[config.mk]
export PLATFORM = ihp-sg13g2
export DESIGN_NAME = buffet_write_arbiter
export DESIGN_NICKNAME = d
export VERILOG_FILES = /design/src/rtl/buffet_write_arbiter.sv
export SDC_FILE = /design/constraint.sdc
export NUM_CORES = 1
export LEC_CHECK = 0
export ABC_CLOCK_PERIOD_IN_PS = 2500
export BUFFER_PORTS_ARGS = -buffer_cell sg13g2_buf_2
export CORE_ASPECT_RATIO = 0.5
export CORE_MARGIN = 20
export CORE_UTILIZATION = 45
export DETAILED_ROUTE_END_ITERATION = 10
export MAX_ROUTING_LAYER = Metal4
export PLACE_DENSITY = 0.68
export SLEW_MARGIN = 20
export SYNTH_ARGS = -nofsm -noshare
export SYNTH_HDL_FRONTEND = slang
export SYNTH_SLANG_ARGS = --single-unit
[constraint.sdc]
create_clock -name clk -period 2.5 [get_ports clk]
set_input_delay 0.75 -clock clk [delete_from_list [all_inputs] [get_ports clk]]
set_output_delay 0.75 -clock clk [all_outputs]
set_load 0.02 [all_outputs]
[src/rtl/buffet_write_arbiter.sv]
// buffet_write_arbiter
//
// Shares the single buffet storage write port between the push path and the
// update (read-modify-write) path. Pushes wait in an in-order FIFO. Updates
// win by static priority. A starvation counter forces one push grant after
// STARVE_LIMIT consecutive update grants made while pushes were waiting.
// A committed update produces a one-cycle retire pulse that carries its index.
//
// Optional feature macro: BUFFET_WR_ARB_STATS_EN builds the saturating grant
// statistics counters. When it is undefined the stat ports are tied to zero.
//
// Ports:
//   clk, reset_i                     clock, synchronous active-high reset
//   push_data_i/idx_i/valid_i        push request
//   push_ready_o                     push FIFO has a free slot
//   update_data_i/idx_i/valid_i      update request
//   update_ready_o                   update granted this cycle
//   wr_data_o/idx_o/valid_o          storage write request (registered)
//   wr_ready_i                       storage accepts the write
//   update_done_o/update_done_idx_o  retire pulse and retired index
//   fifo_count_o                     push FIFO occupancy
//   stat_*_cnt_o                     push / update / forced grant counters
module buffet_write_arbiter #(
  parameter int unsigned DATA_WIDTH      = 32,
  parameter int unsigned ADDR_WIDTH      = 8,
  parameter int unsigned PUSH_FIFO_DEPTH = 4,
  parameter int unsigned STARVE_LIMIT    = 8
) (
  input  logic                               clk,
  input  logic                               reset_i,
  input  logic [DATA_WIDTH-1:0]              push_data_i,
  input  logic [ADDR_WIDTH-1:0]              push_idx_i,
  input  logic                               push_valid_i,
  output logic                               push_ready_o,
  input  logic [DATA_WIDTH-1:0]              update_data_i,
  input  logic [ADDR_WIDTH-1:0]              update_idx_i,
  input  logic                               update_valid_i,
  output logic                               update_ready_o,
  output logic [DATA_WIDTH-1:0]              wr_data_o,
  output logic [ADDR_WIDTH-1:0]              wr_idx_o,
  output logic                               wr_valid_o,
  input  logic                               wr_ready_i,
  output logic                               update_done_o,
  output logic [ADDR_WIDTH-1:0]              update_done_idx_o,
  output logic [$clog2(PUSH_FIFO_DEPTH):0]   fifo_count_o,
  output logic [15:0]                        stat_push_cnt_o,
  output logic [15:0]                        stat_update_cnt_o,
  output logic [15:0]                        stat_forced_cnt_o
);

  localparam int unsigned PtrW    = $clog2(PUSH_FIFO_DEPTH);
  localparam int unsigned CntW    = PtrW + 1;
  localparam int unsigned StarveW = $clog2(STARVE_LIMIT + 1);

  // Push FIFO
  logic [DATA_WIDTH-1:0] fifo_data_q [PUSH_FIFO_DEPTH];
  logic [ADDR_WIDTH-1:0] fifo_idx_q  [PUSH_FIFO_DEPTH];
  logic [PtrW-1:0]       wr_ptr_q, wr_ptr_d;
  logic [PtrW-1:0]       rd_ptr_q, rd_ptr_d;
  logic [CntW-1:0]       count_q, count_d;

  // Output stage
  logic [DATA_WIDTH-1:0] out_data_q, out_data_d;
  logic [ADDR_WIDTH-1:0] out_idx_q, out_idx_d;
  logic                  out_valid_q, out_valid_d;
  logic                  out_is_upd_q, out_is_upd_d;

  // Retire
  logic                  done_q, done_d;
  logic [ADDR_WIDTH-1:0] done_idx_q, done_idx_d;

  logic [StarveW-1:0]    starve_cnt_q, starve_cnt_d;

  logic enq, load_en, fifo_nonempty, force_push;
  logic grant_update, grant_push, commit;

  assign fifo_nonempty = (count_q != '0);
  // Readiness uses the current count only; a same-cycle dequeue frees nothing.
  assign push_ready_o  = (count_q != CntW'(PUSH_FIFO_DEPTH));
  assign enq           = push_valid_i & push_ready_o;

  assign load_en    = ~out_valid_q | wr_ready_i;
  assign force_push = fifo_nonempty & (starve_cnt_q == StarveW'(STARVE_LIMIT));
  // No grants while reset is asserted so update_ready_o reads 0 in reset.
  assign grant_update = ~reset_i & load_en & update_valid_i & ~force_push;
  assign grant_push   = ~reset_i & load_en & ~grant_update & fifo_nonempty;
  assign commit       = out_valid_q & wr_ready_i;

  assign update_ready_o = grant_update;

  always_comb begin
    wr_ptr_d = wr_ptr_q;
    rd_ptr_d = rd_ptr_q;
    count_d  = count_q;
    if (enq) begin
      wr_ptr_d = wr_ptr_q + PtrW'(1);
    end
    if (grant_push) begin
      rd_ptr_d = rd_ptr_q + PtrW'(1);
    end
    count_d = count_q + CntW'(enq) - CntW'(grant_push);
  end

  always_comb begin
    out_data_d   = out_data_q;
    out_idx_d    = out_idx_q;
    out_valid_d  = out_valid_q;
    out_is_upd_d = out_is_upd_q;
    if (load_en) begin
      if (grant_update) begin
        out_data_d   = update_data_i;
        out_idx_d    = update_idx_i;
        out_valid_d  = 1'b1;
        out_is_upd_d = 1'b1;
      end else if (grant_push) begin
        out_data_d   = fifo_data_q[rd_ptr_q];
        out_idx_d    = fifo_idx_q[rd_ptr_q];
        out_valid_d  = 1'b1;
        out_is_upd_d = 1'b0;
      end else begin
        out_valid_d  = 1'b0;
        out_is_upd_d = 1'b0;
      end
    end
  end

  always_comb begin
    done_d     = commit & out_is_upd_q;
    done_idx_d = done_idx_q;
    if (commit && out_is_upd_q) begin
      done_idx_d = out_idx_q;
    end
  end

  // Counts update grants only while pushes are actually waiting.
  always_comb begin
    starve_cnt_d = starve_cnt_q;
    if (!fifo_nonempty || grant_push) begin
      starve_cnt_d = '0;
    end else if (grant_update) begin
      starve_cnt_d = starve_cnt_q + StarveW'(1);
    end
  end

  always_ff @(posedge clk) begin
    if (reset_i) begin
      wr_ptr_q     <= '0;
      rd_ptr_q     <= '0;
      count_q      <= '0;
      out_data_q   <= '0;
      out_idx_q    <= '0;
      out_valid_q  <= 1'b0;
      out_is_upd_q <= 1'b0;
      done_q       <= 1'b0;
      done_idx_q   <= '0;
      starve_cnt_q <= '0;
    end else begin
      wr_ptr_q     <= wr_ptr_d;
      rd_ptr_q     <= rd_ptr_d;
      count_q      <= count_d;
      out_data_q   <= out_data_d;
      out_idx_q    <= out_idx_d;
      out_valid_q  <= out_valid_d;
      out_is_upd_q <= out_is_upd_d;
      done_q       <= done_d;
      done_idx_q   <= done_idx_d;
      starve_cnt_q <= starve_cnt_d;
    end
  end

  // Storage needs no reset; entries are only read after being written.
  always_ff @(posedge clk) begin
    if (enq && !reset_i) begin
      fifo_data_q[wr_ptr_q] <= push_data_i;
      fifo_idx_q[wr_ptr_q]  <= push_idx_i;
    end
  end

  assign wr_data_o         = out_data_q;
  assign wr_idx_o          = out_idx_q;
  assign wr_valid_o        = out_valid_q;
  assign update_done_o     = done_q;
  assign update_done_idx_o = done_idx_q;
  assign fifo_count_o      = count_q;

`ifdef BUFFET_WR_ARB_STATS_EN
  logic [15:0] stat_push_q, stat_update_q, stat_forced_q;

  always_ff @(posedge clk) begin
    if (reset_i) begin
      stat_push_q   <= '0;
      stat_update_q <= '0;
      stat_forced_q <= '0;
    end else begin
      if (grant_push && stat_push_q != 16'hFFFF) begin
        stat_push_q <= stat_push_q + 16'd1;
      end
      if (grant_update && stat_update_q != 16'hFFFF) begin
        stat_update_q <= stat_update_q + 16'd1;
      end
      // force_push blocks updates, so a forced grant is always a push grant.
      if (grant_push && force_push && stat_forced_q != 16'hFFFF) begin
        stat_forced_q <= stat_forced_q + 16'd1;
      end
    end
  end

  assign stat_push_cnt_o   = stat_push_q;
  assign stat_update_cnt_o = stat_update_q;
  assign stat_forced_cnt_o = stat_forced_q;
`else
  assign stat_push_cnt_o   = '0;
  assign stat_update_cnt_o = '0;
  assign stat_forced_cnt_o = '0;
`endif

endmodule

[Yosys cells after proc, flatten, opt, wreduce, memory -nomap -nowiden]
Memory sizes are Yosys's and may differ from the RTL's. A register that Yosys moved wholly into a read port is not among the register bits.
Index checks and enable logic that the tools add are counted.
W data, S select, Z words.
Operators by class
  bitwise gates (word level): 14
  mux-type cells: 13
  eq/ne operators: 2
  reductions and logical operators: 9
  add/sub/neg operators: 5
Operators with widths (number)
  $mux W32: 2
  $mux W8: 2
  $and A1 B1 Y1: 9
  $mux W2: 4
  $mux W1: 5
  $add A2 B1 Y2 const B: 2
  $add A4 B1 Y4 const B: 1
  $eq A4 B4 Y1 const B: 1
  $not A1 Y1: 4
  $add A3 B1 Y3: 1
  $ne A3 B3 Y1 const B: 1
  $reduce_bool A3 Y1: 1
  $sub A3 B1 Y3: 1
  $logic_and A1 B1 Y1: 2
  $logic_not A1 Y1: 2
  $reduce_and A2 Y1: 1
  $reduce_bool A2 Y1: 1
  $reduce_or A2 Y1: 1
  $logic_or A1 B1 Y1: 1
  $or A1 B1 Y1: 1
Storage, ports and cells
  input port bits: 85
  RAM bits: 160
  output and inout bits: 103
  memories kept: 2
  logic and storage cells: 55
  flip-flop bits (word level): 62
Memory list
  fifo_data_q: words 4, bits a word 32, read ports 1, clocked after Yosys merged registers in 1, write ports 1, line 56  | logic [DATA_WIDTH-1:0] fifo_data_q [PUSH_FIFO_DEPTH];
  fifo_idx_q: words 4, bits a word 8, read ports 1, clocked after Yosys merged registers in 1, write ports 1, line 57  | logic [ADDR_WIDTH-1:0] fifo_idx_q [PUSH_FIFO_DEPTH];

[Logic depth before layout (Yosys ltp)]
Gate-level depths: netlist of the first run.
  depth after elaboration: 10
  mapped depth: 8
  gate-level depth less buffers: 5

[Worst setup path after synthesis of the first run]
OpenSTA, ideal clock, no wires.
  path type: input to output
  start point: input reset_i
  end point: output update_ready_o
  buffers on the path: 3
  required time: 1750 ps
  stages: 5
  path slack: 486 ps
  arrival: 1264 ps
  cells stage by stage: buf_16 -> nor3_2 -> and2_1 -> buf_4 -> buf_4
On the way
  word-level cells in the longest chain between the ends: 4
RTL lines
  start, declared: line 30  | input logic reset_i,
  $not A1 Y1: line 85  | assign grant_update = ~reset_i & load_en & update_valid_i & ~force_push;
  $and A1 B1 Y1 (3 in a row): line 85
  end, declared: line 38  | output logic update_ready_o,
Every way passes these cells.

[Worst setup path after layout of the first run]
  start point: input wr_ready_i
  end point: output update_ready_o
On the way
  word-level cells in the longest chain between the ends: 4
RTL lines
  start, declared: line 42  | input logic wr_ready_i,
  $or A1 B1 Y1: line 82  | assign load_en = ~out_valid_q | wr_ready_i;
  $and A1 B1 Y1 (3 in a row): line 85
Every way passes these cells.

==> summary.md, run 1 <==
| Metric | Value |
|---|---|
| GRT Util Overall | `10.1%` |
| Post-DP HPWL | `between 20000 and 30000 µm` |
| Arrival time worst endpoint | `1.36 ns` |
| Largest net degree at the start of global routing | `9` |
| Total power | `10300 µW` |
| Post-route ant nets | `0` |
| Compound-Gate Fraction of Synth Area | `5.13%` |
| Insertion delay to the later sink of the worst-skew pair | `around 0.24 ns` |
| Initial Utilization | `46.4%` |
| Ys flop type | `dfrbpq_1` |
| Sequential fraction of the synthesis area | `58.9%` |
| Post-synthesis xor/xnor area fraction | `0.779%` |
| Final setup fails | `0` |
| Worst hold slack | `0.298 ns` |
| Die ar. | `0.0603 mm²` |
| Clock sink count | `224` |
| Simple-gate share of the synthesized area | `between 4 and 5%` |
| DR vias/cell | `approximately 5.4` |
| Initial DRC Count | `around 200` |
| WP data required | `1.75 ns` |
| Mean Syn Cell Area | `about 25 µm²` |
| CP Capture Type | `output pin` |
| Routed WL per cell | `between 20 and 30 µm` |
| First-pass GRT wire length | `51600 µm` |
| Input/output buffers | `139` |
| R2R depth | `8` |
| Flops & latches, synth | `roughly 220` |
| Number of max-fanout violations in the final report | `0` |
| CORE AREA | `0.0402 mm²` |
| Cells after DPL | `1127` |
| Number of global-route vias before repair | `6931` |
| Top cells by area, synth | `dfrbpq_1 59%, mux2_1 16%, mux4_1 8.2%` |
| CTS tree | `done` |
| Final GP Congestion | `between 0.6 and 0.7` |
| Period utilization | `84.3%` |
| Share of post-route cells with drive strength above 1 | `between 10% and 20%` |
| Drt first pass iters | `4` |
| Worst min path class | `register to register` |
| VDD IR max | `roughly 8.5 mV` |
| Post-synth top area cell | `dfrbpq_1` |
| Max Clk Rate | `around 470 MHz` |
| RSZ-0062 raised after global routing | `no` |
| Die width | `328 µm` |
| CTS Root Cell | `buf_16` |
| Synth cell count leaders | `224 x dfrbpq_1, 161 x mux2_1, 66 x buf_1, 58 x nand2_1, 53 x a21oi_1` |
| Post-cts sizing count | `0` |
| Slew margin rel. | `about 83%` |
| Post-synthesis mux area share | `23.8%` |
| Mapped Area | `0.0186 mm²` |
| Power per cell area | `~450 mW/mm²` |
| H-tree depth | `2` |
| Setup Skew | `0.00857 ns` |
| Synth unique cells | `33` |
| Yosys top cell area share | `around three fifths` |
| Post-layout minimum cycle time | `2.11 ns` |
| WS Path Type | `primary input to output pin` |
| Synthesis warning total | `1` |
| CTS buffer count | `33` |
| Final wirelength | `34200 µm` |
| Final Max Slew Viols | `0` |
| # hold bufs at CTS | `0` |
| GR Overflow Total | `0` |
| # diodes | `0` |
| Clock-pin transition on the worst setup and hold timing paths | `0.03 ns` |
| Residual DRC count | `0` |
| Most common cell in the netlist | `dfrbpq_1` |
| Final #Nets | `1247` |
| Area grow syn2layout | `22.2%` |
| # IOs | `188` |
| Setup TNS | `0 ns` |
| Vias | `about 6200` |
| Post-Syn Instances | `between 700 and 800` |
| DIE HEIGHT | `184 µm` |
| Status | `completed` |
| Tapcell count | `0` |
| Initial antenna violation count | `0` |
| Leakage | `1.24 µW` |
| Least-Margin Pin Slew | `0.427 ns` |
| Largest family of logic cells by synthesized area | `multiplexers` |
| Hold Path Depth | `2` |
| Post-route insts no fill | `between 1000 and 1500` |
| Hold Fails Final Rpt | `0` |
| Critical path startpoint category | `primary input` |
| Post-CTS setup buffer count | `0` |
| FP Rows | `37` |
| CTS max path bufs | `3` |
| Maxcap violations | `0` |
| Largest fanout on the critical path | `7` |
## cell families (layout without fill, tap and decap cells)
group,count (synthesis),count (layout)
multiplexers,201,201
other,2,272
buffers and inverters,110,252
XOR/XNOR,10,10
AND/OR/NAND/NOR,104,104
flip-flops,224,224
AO/OA/AOI/OAI,97,97
## flip-flops by register name, indices dropped and copies added (netlist names), 2 cells and up, named ones only
| signal | cells |
|---|---|
| fifo_data_q | 128 |
| fifo_idx_q | 32 |
| wr_data_o | 32 |
| update_done_idx_o | 8 |
| wr_idx_o | 8 |
| starve_cnt_q | 4 |
| fifo_count_o | 3 |
| rd_ptr_q | 2 |
| wr_ptr_q | 2 |
## worst max-delay path: stages
cell	delay, ns
buf_2	0.07
nor2b_2	0.07
nor3_2	0.12
and2_1	0.20
buf_2	0.14
## through the flow
| stage | utilization, % | setup slack (ns) | cell area [µm²] |
|---|---|---|---|
| 2_1_floorplan | - | 0.486 | 20600 |
| 3_3_place_gp | 52.9 | 0.397 | 21300 |
| 3_5_place_dp | 52.9 | 0.370 | 21300 |
| 4_1_cts | 56.6 | 0.368 | 22800 |
| 5_1_grt | 56.6 | 0.315 | 22800 |
| 6_report | 56.6 | 0.393 | 22800 |
## area by class of cell
cell class	count	area, µm²
Sequential cell	224	11000
Multi-Input combinational cell	412	6450
Clock buffer	33	1500
Timing Repair Buffer	213	1850
Inverter	6	32.7
Fill cell	2040	17400
Tie cell	272	1970
## worst paths after layout
kind                                    from                          to  slack (ns)
hold / removal    wr_data_o[22]$_SDFFE_PP0P_  wr_data_o[22]$_SDFFE_PP0P_        0.30
hold reg to reg   wr_data_o[22]$_SDFFE_PP0P_  wr_data_o[22]$_SDFFE_PP0P_        0.30
setup reg to reg  fifo_count_o[0]$_SDFF_PP0_   wr_data_o[7]$_SDFFE_PP0P_        0.94
setup / recovery                  wr_ready_i              update_ready_o        0.39
## layout by cell type, fill, tap and decap left out
cell type    n
buf_8        1
tielo       48
buf_16      33
nand3b_1     1
nand2_1     58
and3_2       1
nor2b_2      1
a22oi_1     41
or4_1        1
nor3_2       2
mux4_1      40
inv_1        6
tiehi      224
nor2_2       1
nor4_1       2
nand2b_1     1
xnor2_1      6
nor2_1      18
xor2_1       4
buf_4        2
nand4_1      3
mux2_1     161
nand3_1      4
nand2_2      2
nor4_2       4
and2_1       1
nor2b_1      4
o21ai_1      2
a21o_1       1
dfrbpq_1   224
a21oi_1     53
buf_1       59
buf_2      151
## power breakdown
part	internal [µW]	switching [µW]	total [µW]
clock network	1920	1010	2930
logic	681	444	1130
registers	5990	291	6280
total	8590	1740	10300
## per-layer routing
layer | GRT usage (%) | wire (µm) | vias up
Metal1 | - | - | 3429
Metal2 | 18.3 | 19200 | 2764
Metal3 | 11.5 | 14700 | 50
Metal4 | 0 | 296 | 0
Metal5 | - | 0 | -
No activity file was read; power rests on OpenSTA's default activity.
==> run 2, diff against run 1 <==
- ABC_CLOCK_PERIOD_IN_PS: 2500 -> 2100
- clock period: 2.5 -> 2.1 ns (I/O delays scaled with it)
==> summary.md, run 2 (synthesis gave the netlist of run 1 again) <==
| Metric | Value |
|---|---|
| Status | `completed` |
| Final wirelength | `~34000 µm` |
| RR Startpoint | `fifo_count_o[1]$_SDFF_PP0_` |
| Flip-flop and latch area | `0.0110 mm²` |
| # hold bufs at CTS | `0` |
| Die width | `328 µm` |
| Number of max-fanout violations in the final report | `0` |
| Input/output buffers | `139` |
| Largest fanout on the critical path | `7` |
| Critical path cell sequence | `buf_2 -> nor2b_2 -> nor3_2 -> and2_1 -> buf_2` |
| Worst path bufs/invs | `2` |
| GR Overflow Total | `0` |
| Tapcell count | `0` |
| Reg2reg setup slack | `0.56 ns` |
| Routed WL per cell | `approximately 30 µm` |
| Post-layout minimum cycle time | `1.90 ns` |
| GRT Util Overall | `around a tenth` |
| Final #Nets | `1252` |
| # IOs | `between 150 and 200` |
| CTS tree | `done` |
| CTS Root Cell | `buf_16` |
| Post-route ant nets | `0` |
| DIE HEIGHT | `184 µm` |
| Hold Path Depth | `2` |
| Insertion delay to the later sink of the worst-skew pair | `about 0.25 ns` |
| Clock sink count | `approximately 220` |
| Area grow syn2layout | `22.5%` |
| Filler cell count | `2047` |
| Final Max Slew Viols | `0` |
| Pre-CTS WS | `0.163 ns` |
| Least-Margin Pin Slew | `0.378 ns` |
| Worst hold slack | `0.295 ns` |
| Drt first pass iters | `4` |
| CTS buffer count | `33` |
| Initial DRC Count | `around 240` |
| Maxcap violations | `0` |
| Initial antenna violation count | `0` |
| Reg-to-reg critical path endpoint | `wr_data_o[28]$_SDFFE_PP0P_` |
| Final setup margin | `0.199 ns` |
| Worst Hold End | `update_done_idx_o[4]$_SDFFE_PP0P_` |
| DR vias/cell | `around 5.4` |
| Largest net degree at the start of global routing | `9` |
| H-tree depth | `2` |
| Vias | `6320` |
| Period utilization | `90.5%` |
| FP Rows | `37` |
| Most frequent CP cell | `buf_2` |
| Worst min path class | `register to register` |
| CP Capture Type | `output pin` |
| Post-layout util | `56.8%` |
| Critical path startpoint category | `primary input` |
| Power per cell area | `539 mW/mm²` |
| Final setup fails | `0` |
| Worst path slowest cell | `and2_1` |
| CTS max path bufs | `3` |
| Multi-input logic area | `about 0.0065 mm²` |
| Max reg flops | `128` |
| Initial Utilization | `roughly 46%` |
| Die ar. | `approximately 0.060 mm²` |
| Arrival time worst endpoint | `1.27 ns` |
| Number of global-route vias before repair | `7121` |
| Most frequent cells in the layout | `224 x dfrbpq_1, 224 x tiehi, 161 x mux2_1` |
| Post-cts sizing count | `0` |
| RSZ-0062 raised after global routing | `no` |
| Final GP Congestion | `approximately 0.68` |
| Setup TNS | `0 ns` |
| # diodes | `0` |
| Post-DP HPWL | `27100 µm` |
| Residual DRC count | `0` |
| VDD IR max | `5.29 mV` |
| First-pass GRT wire length | `52600 µm` |
| Leakage | `1.23 µW` |
| Slew margin rel. | `approximately 85%` |
| R2R depth | `7` |
| Post-CTS setup buffer count | `0` |
| WS Path Type | `primary input to output pin` |
| Max Clk Rate | `526 MHz` |
| CORE AREA | `0.0402 mm²` |
| Most flops, register | `fifo_data_q` |
| Kind of cell adding the most delay to the critical path | `simple AND/OR/NAND/NOR gates` |
| Share of post-route cells with drive strength above 1 | `17.3%` |
| Clock-pin transition on the worst setup and hold timing paths | `around 0.020 ns` |
| Critical path's largest stage delay | `around 0.21 ns` |
| Hold wc startpoint | `update_done_idx_o[4]$_SDFFE_PP0P_` |
| Hold Fails Final Rpt | `0` |
| Setup Skew | `0.00818 ns` |
| WP data required | `1.47 ns` |
[run 2: changes by cell type in the layout (fill, tap and decap cells not counted)]
cell and change:
buf_2 +1, buf_1 +1, buf_4 +3
[run 2: worst max-delay path by stage]
stage,startpoint,end,slack [ns],cells past startpoint
2_1_floorplan,reset_i,update_ready_o,0.33,5
3_3_place_gp,reset_i,fifo_data_q[1][24]$_DFFE_PP_,0.22,6
3_5_place_dp,wr_ready_i,wr_data_o[28]$_SDFFE_PP0P_,0.16,8
4_1_cts,wr_ready_i,update_ready_o,0.20,5
5_1_grt,wr_ready_i,update_ready_o,0.14,5
6_report,wr_ready_i,update_ready_o,0.20,5
[run 2: per-layer routing]
metal | vias up | track usage (%) | share of wire [%] | routed length (µm)
Metal1 | 3431 | - | - | -
Metal4 | 0 | 0 | 0.82 | 282
Metal3 | 47 | 11.8 | 44 | 15000
Metal2 | 2842 | 18.6 | 56 | 19100
Metal5 | - | - | 0 | 0
[run 2: metrics by stage]
stage	power [µW]	cell area [µm²]	cells
2_1_floorplan	8490	20600	1018
3_3_place_gp	8800	21300	1132
3_5_place_dp	8860	21300	1132
4_1_cts	12400	22800	1165
5_1_grt	12700	22800	1165
6_report	12300	22800	1165
[run 2: final cells by class]
type	instances	share of cell area, %
timing repair buffer	218	8.37
multi-input combinational	412	28.2
tie	272	8.64
inverter	6	0.143
clock buffer	33	6.55
sequential	224	48.0
[run 2: power by group]
part	total, µW	switching [µW]	internal [µW]
Sequential	7470	345	7130
Combinational	1350	532	813
Clock	3480	1200	2290
[run 2: worst reg2reg max path: cells and delay by family (launching register included)]
family | cells | stage delay [ns]
DFF | 1 | 0.25
and+or+nand+nor | 3 | 0.51
AOI/OAI and AO/OA | 2 | 0.21
buffers and inverters | 2 | 0.44
==> run 3, diff against run 2 <==
- BUFFER_PORTS_ARGS: -buffer_cell sg13g2_buf_2 -> -buffer_cell sg13g2_buf_4
- CORE_UTILIZATION: 45 -> 56
- PLACE_DENSITY: 0.68 -> 0.82
==> summary.md, run 3 (synthesis gave the netlist of run 1 again) <==
| Metric | Value |
|---|---|
| Final GP Congestion | `~0.68` |
| Setup Skew | `0.00920 ns` |
| # diodes | `0` |
| CTS max path bufs | `3` |
| Input/output buffers | `approximately 140` |
| # hold bufs at CTS | `0` |
| Final Max Slew Viols | `0` |
| Final setup fails | `0` |
| Worst path slowest cell | `and2_1` |
| Arrival time worst endpoint | `approximately 1.2 ns` |
| Least-Margin Pin Slew | `0.497 ns` |
| Initial Utilization | `58.0%` |
| Drt first pass iters | `4` |
| Number of global-route vias before repair | `roughly 6900` |
| Share of post-route cells with drive strength above 1 | `17.7%` |
| Insertion delay to the later sink of the worst-skew pair | `around 0.30 ns` |
| GR Overflow Total | `0` |
| Critical path's largest stage delay | `0.15 ns` |
| Maxcap violations | `0` |
| CTS Root Cell | `buf_8` |
| Routed WL per cell | `29.6 µm` |
| Vias | `roughly 6500` |
| Tapcell count | `0` |
| CORE AREA | `0.0322 mm²` |
| WS Path Type | `primary input to output pin` |
| Most frequent cells in the layout | `224 x dfrbpq_1, 224 x tiehi, 161 x mux2_1` |
| CP Capture Type | `output pin` |
| Pre-CTS WS | `0.211 ns` |
| Post-CTS setup buffer count | `0` |
| Status | `completed` |
| Post-cts sizing count | `0` |
| Worst hold slack | `0.299 ns` |
| Total power | `12200 µW` |
| Largest fanout on the critical path | `4` |
| Number of max-fanout violations in the final report | `0` |
| Clock-pin transition on the worst setup and hold timing paths | `0.03 ns` |
| Post-DP HPWL | `26800 µm` |
| First-pass GRT wire length | `52200 µm` |
| Leakage | `between 0.7 and 0.8 µW` |
| Power per cell area | `a little over 500 mW/mm²` |
| Final wirelength | `34200 µm` |
| Period utilization | `85.9%` |
| Largest net degree at the start of global routing | `9` |
| CTS tree | `done` |
| Filler cell count | `1250` |
| RSZ-0062 raised after global routing | `no` |
| Residual DRC count | `0` |
| Max Clk Rate | `555 MHz` |
| Post-route cell area | `0.0234 mm²` |
| Post-route ant nets | `0` |
| FP Rows | `33` |
| Setup TNS | `0 ns` |
| Critical path startpoint category | `primary input` |
| Most frequent CP cell | `buf_4` |
| Clock sink count | `224` |
| Worst min path class | `register to register` |
| DR vias/cell | `5.61` |
| Initial DRC Count | `~200` |
| Hold Fails Final Rpt | `0` |
| Final setup margin | `0.297 ns` |
| Max reg flops | `128` |
| Initial antenna violation count | `0` |
| GRT Util Overall | `12.1%` |
| Slew margin rel. | `80.2%` |
| Die width | `298 µm` |
| # IOs | `approximately 190` |
| Most flops, register | `fifo_data_q` |
| Final #Nets | `around 1200` |
| VDD IR max | `5.77 mV` |
| CTS buffer count | `33` |
| DIE HEIGHT | `around 170 µm` |
| DP Area | `approximately 0.022 mm²` |
| Critical path cell sequence | `buf_4 -> inv_1 -> nor3_2 -> and2_1 -> buf_4` |
| Post-layout minimum cycle time | `~1.8 ns` |
| H-tree depth | `2` |
| Die ar. | `0.0504 mm²` |
| WP data required | `1.47 ns` |
| Area grow syn2layout | `25.5%` |
run 3: cell types whose count changed in the layout (fill, tap and decap cells not counted), sizes merged:
cell / change
buf: -9
run 3: power by group:
group          total [µW]  internal, µW  switching (µW)
registers            7490          7120             362
clock network        3260          2100            1160
logic                1410           872             538
total               12200         10100            2060
run 3: final cells by class:
class,instances,area (µm²),area share [%]
multi-input cells,412,6450,27.6
tie cells,272,1970,8.43
inverters,6,32.7,0.140
clock buffers,33,1390,5.93
repair buffers,209,2590,11.0
flip-flops and latches,224,11000,46.9
run 3: path summary, 6_finish.rpt:
kind / endpoint / from / depth (start not counted) / slack, ns
worst max-delay path: update_ready_o / update_valid_i / 5 / 0.30
worst min-delay path: wr_data_o[0]$_SDFFE_PP0P_ / wr_data_o[0]$_SDFFE_PP0P_ / 2 / 0.30
worst max register to register: wr_data_o[30]$_SDFFE_PP0P_ / fifo_count_o[0]$_SDFF_PP0_ / 6 / 0.50
worst min register to register: wr_data_o[0]$_SDFFE_PP0P_ / wr_data_o[0]$_SDFFE_PP0P_ / 2 / 0.30
run 3: worst max-delay path: cells and delay by family:
family,cells,cell delay [ns]
buffers and inverters,3,0.25
AND/OR/NAND/NOR,2,0.29
run 3: per-stage QoR:
step                      util [%]  cells
after floorplan                  -   1018
final                         72.8   1156
after CTS                     72.8   1156
after global routing          72.8   1156
after global placement        68.5   1123
after detailed placement      68.5   1123
run 3: layer usage:
metal | vias to the layer above | wire, µm | global-route usage, %
Metal4 | 0 | 512 | 0
Metal3 | 93 | 14000 | 13.0
Metal5 | - | 0 | -
Metal2 | 2982 | 19700 | 23.2
Metal1 | 3414 | - | -
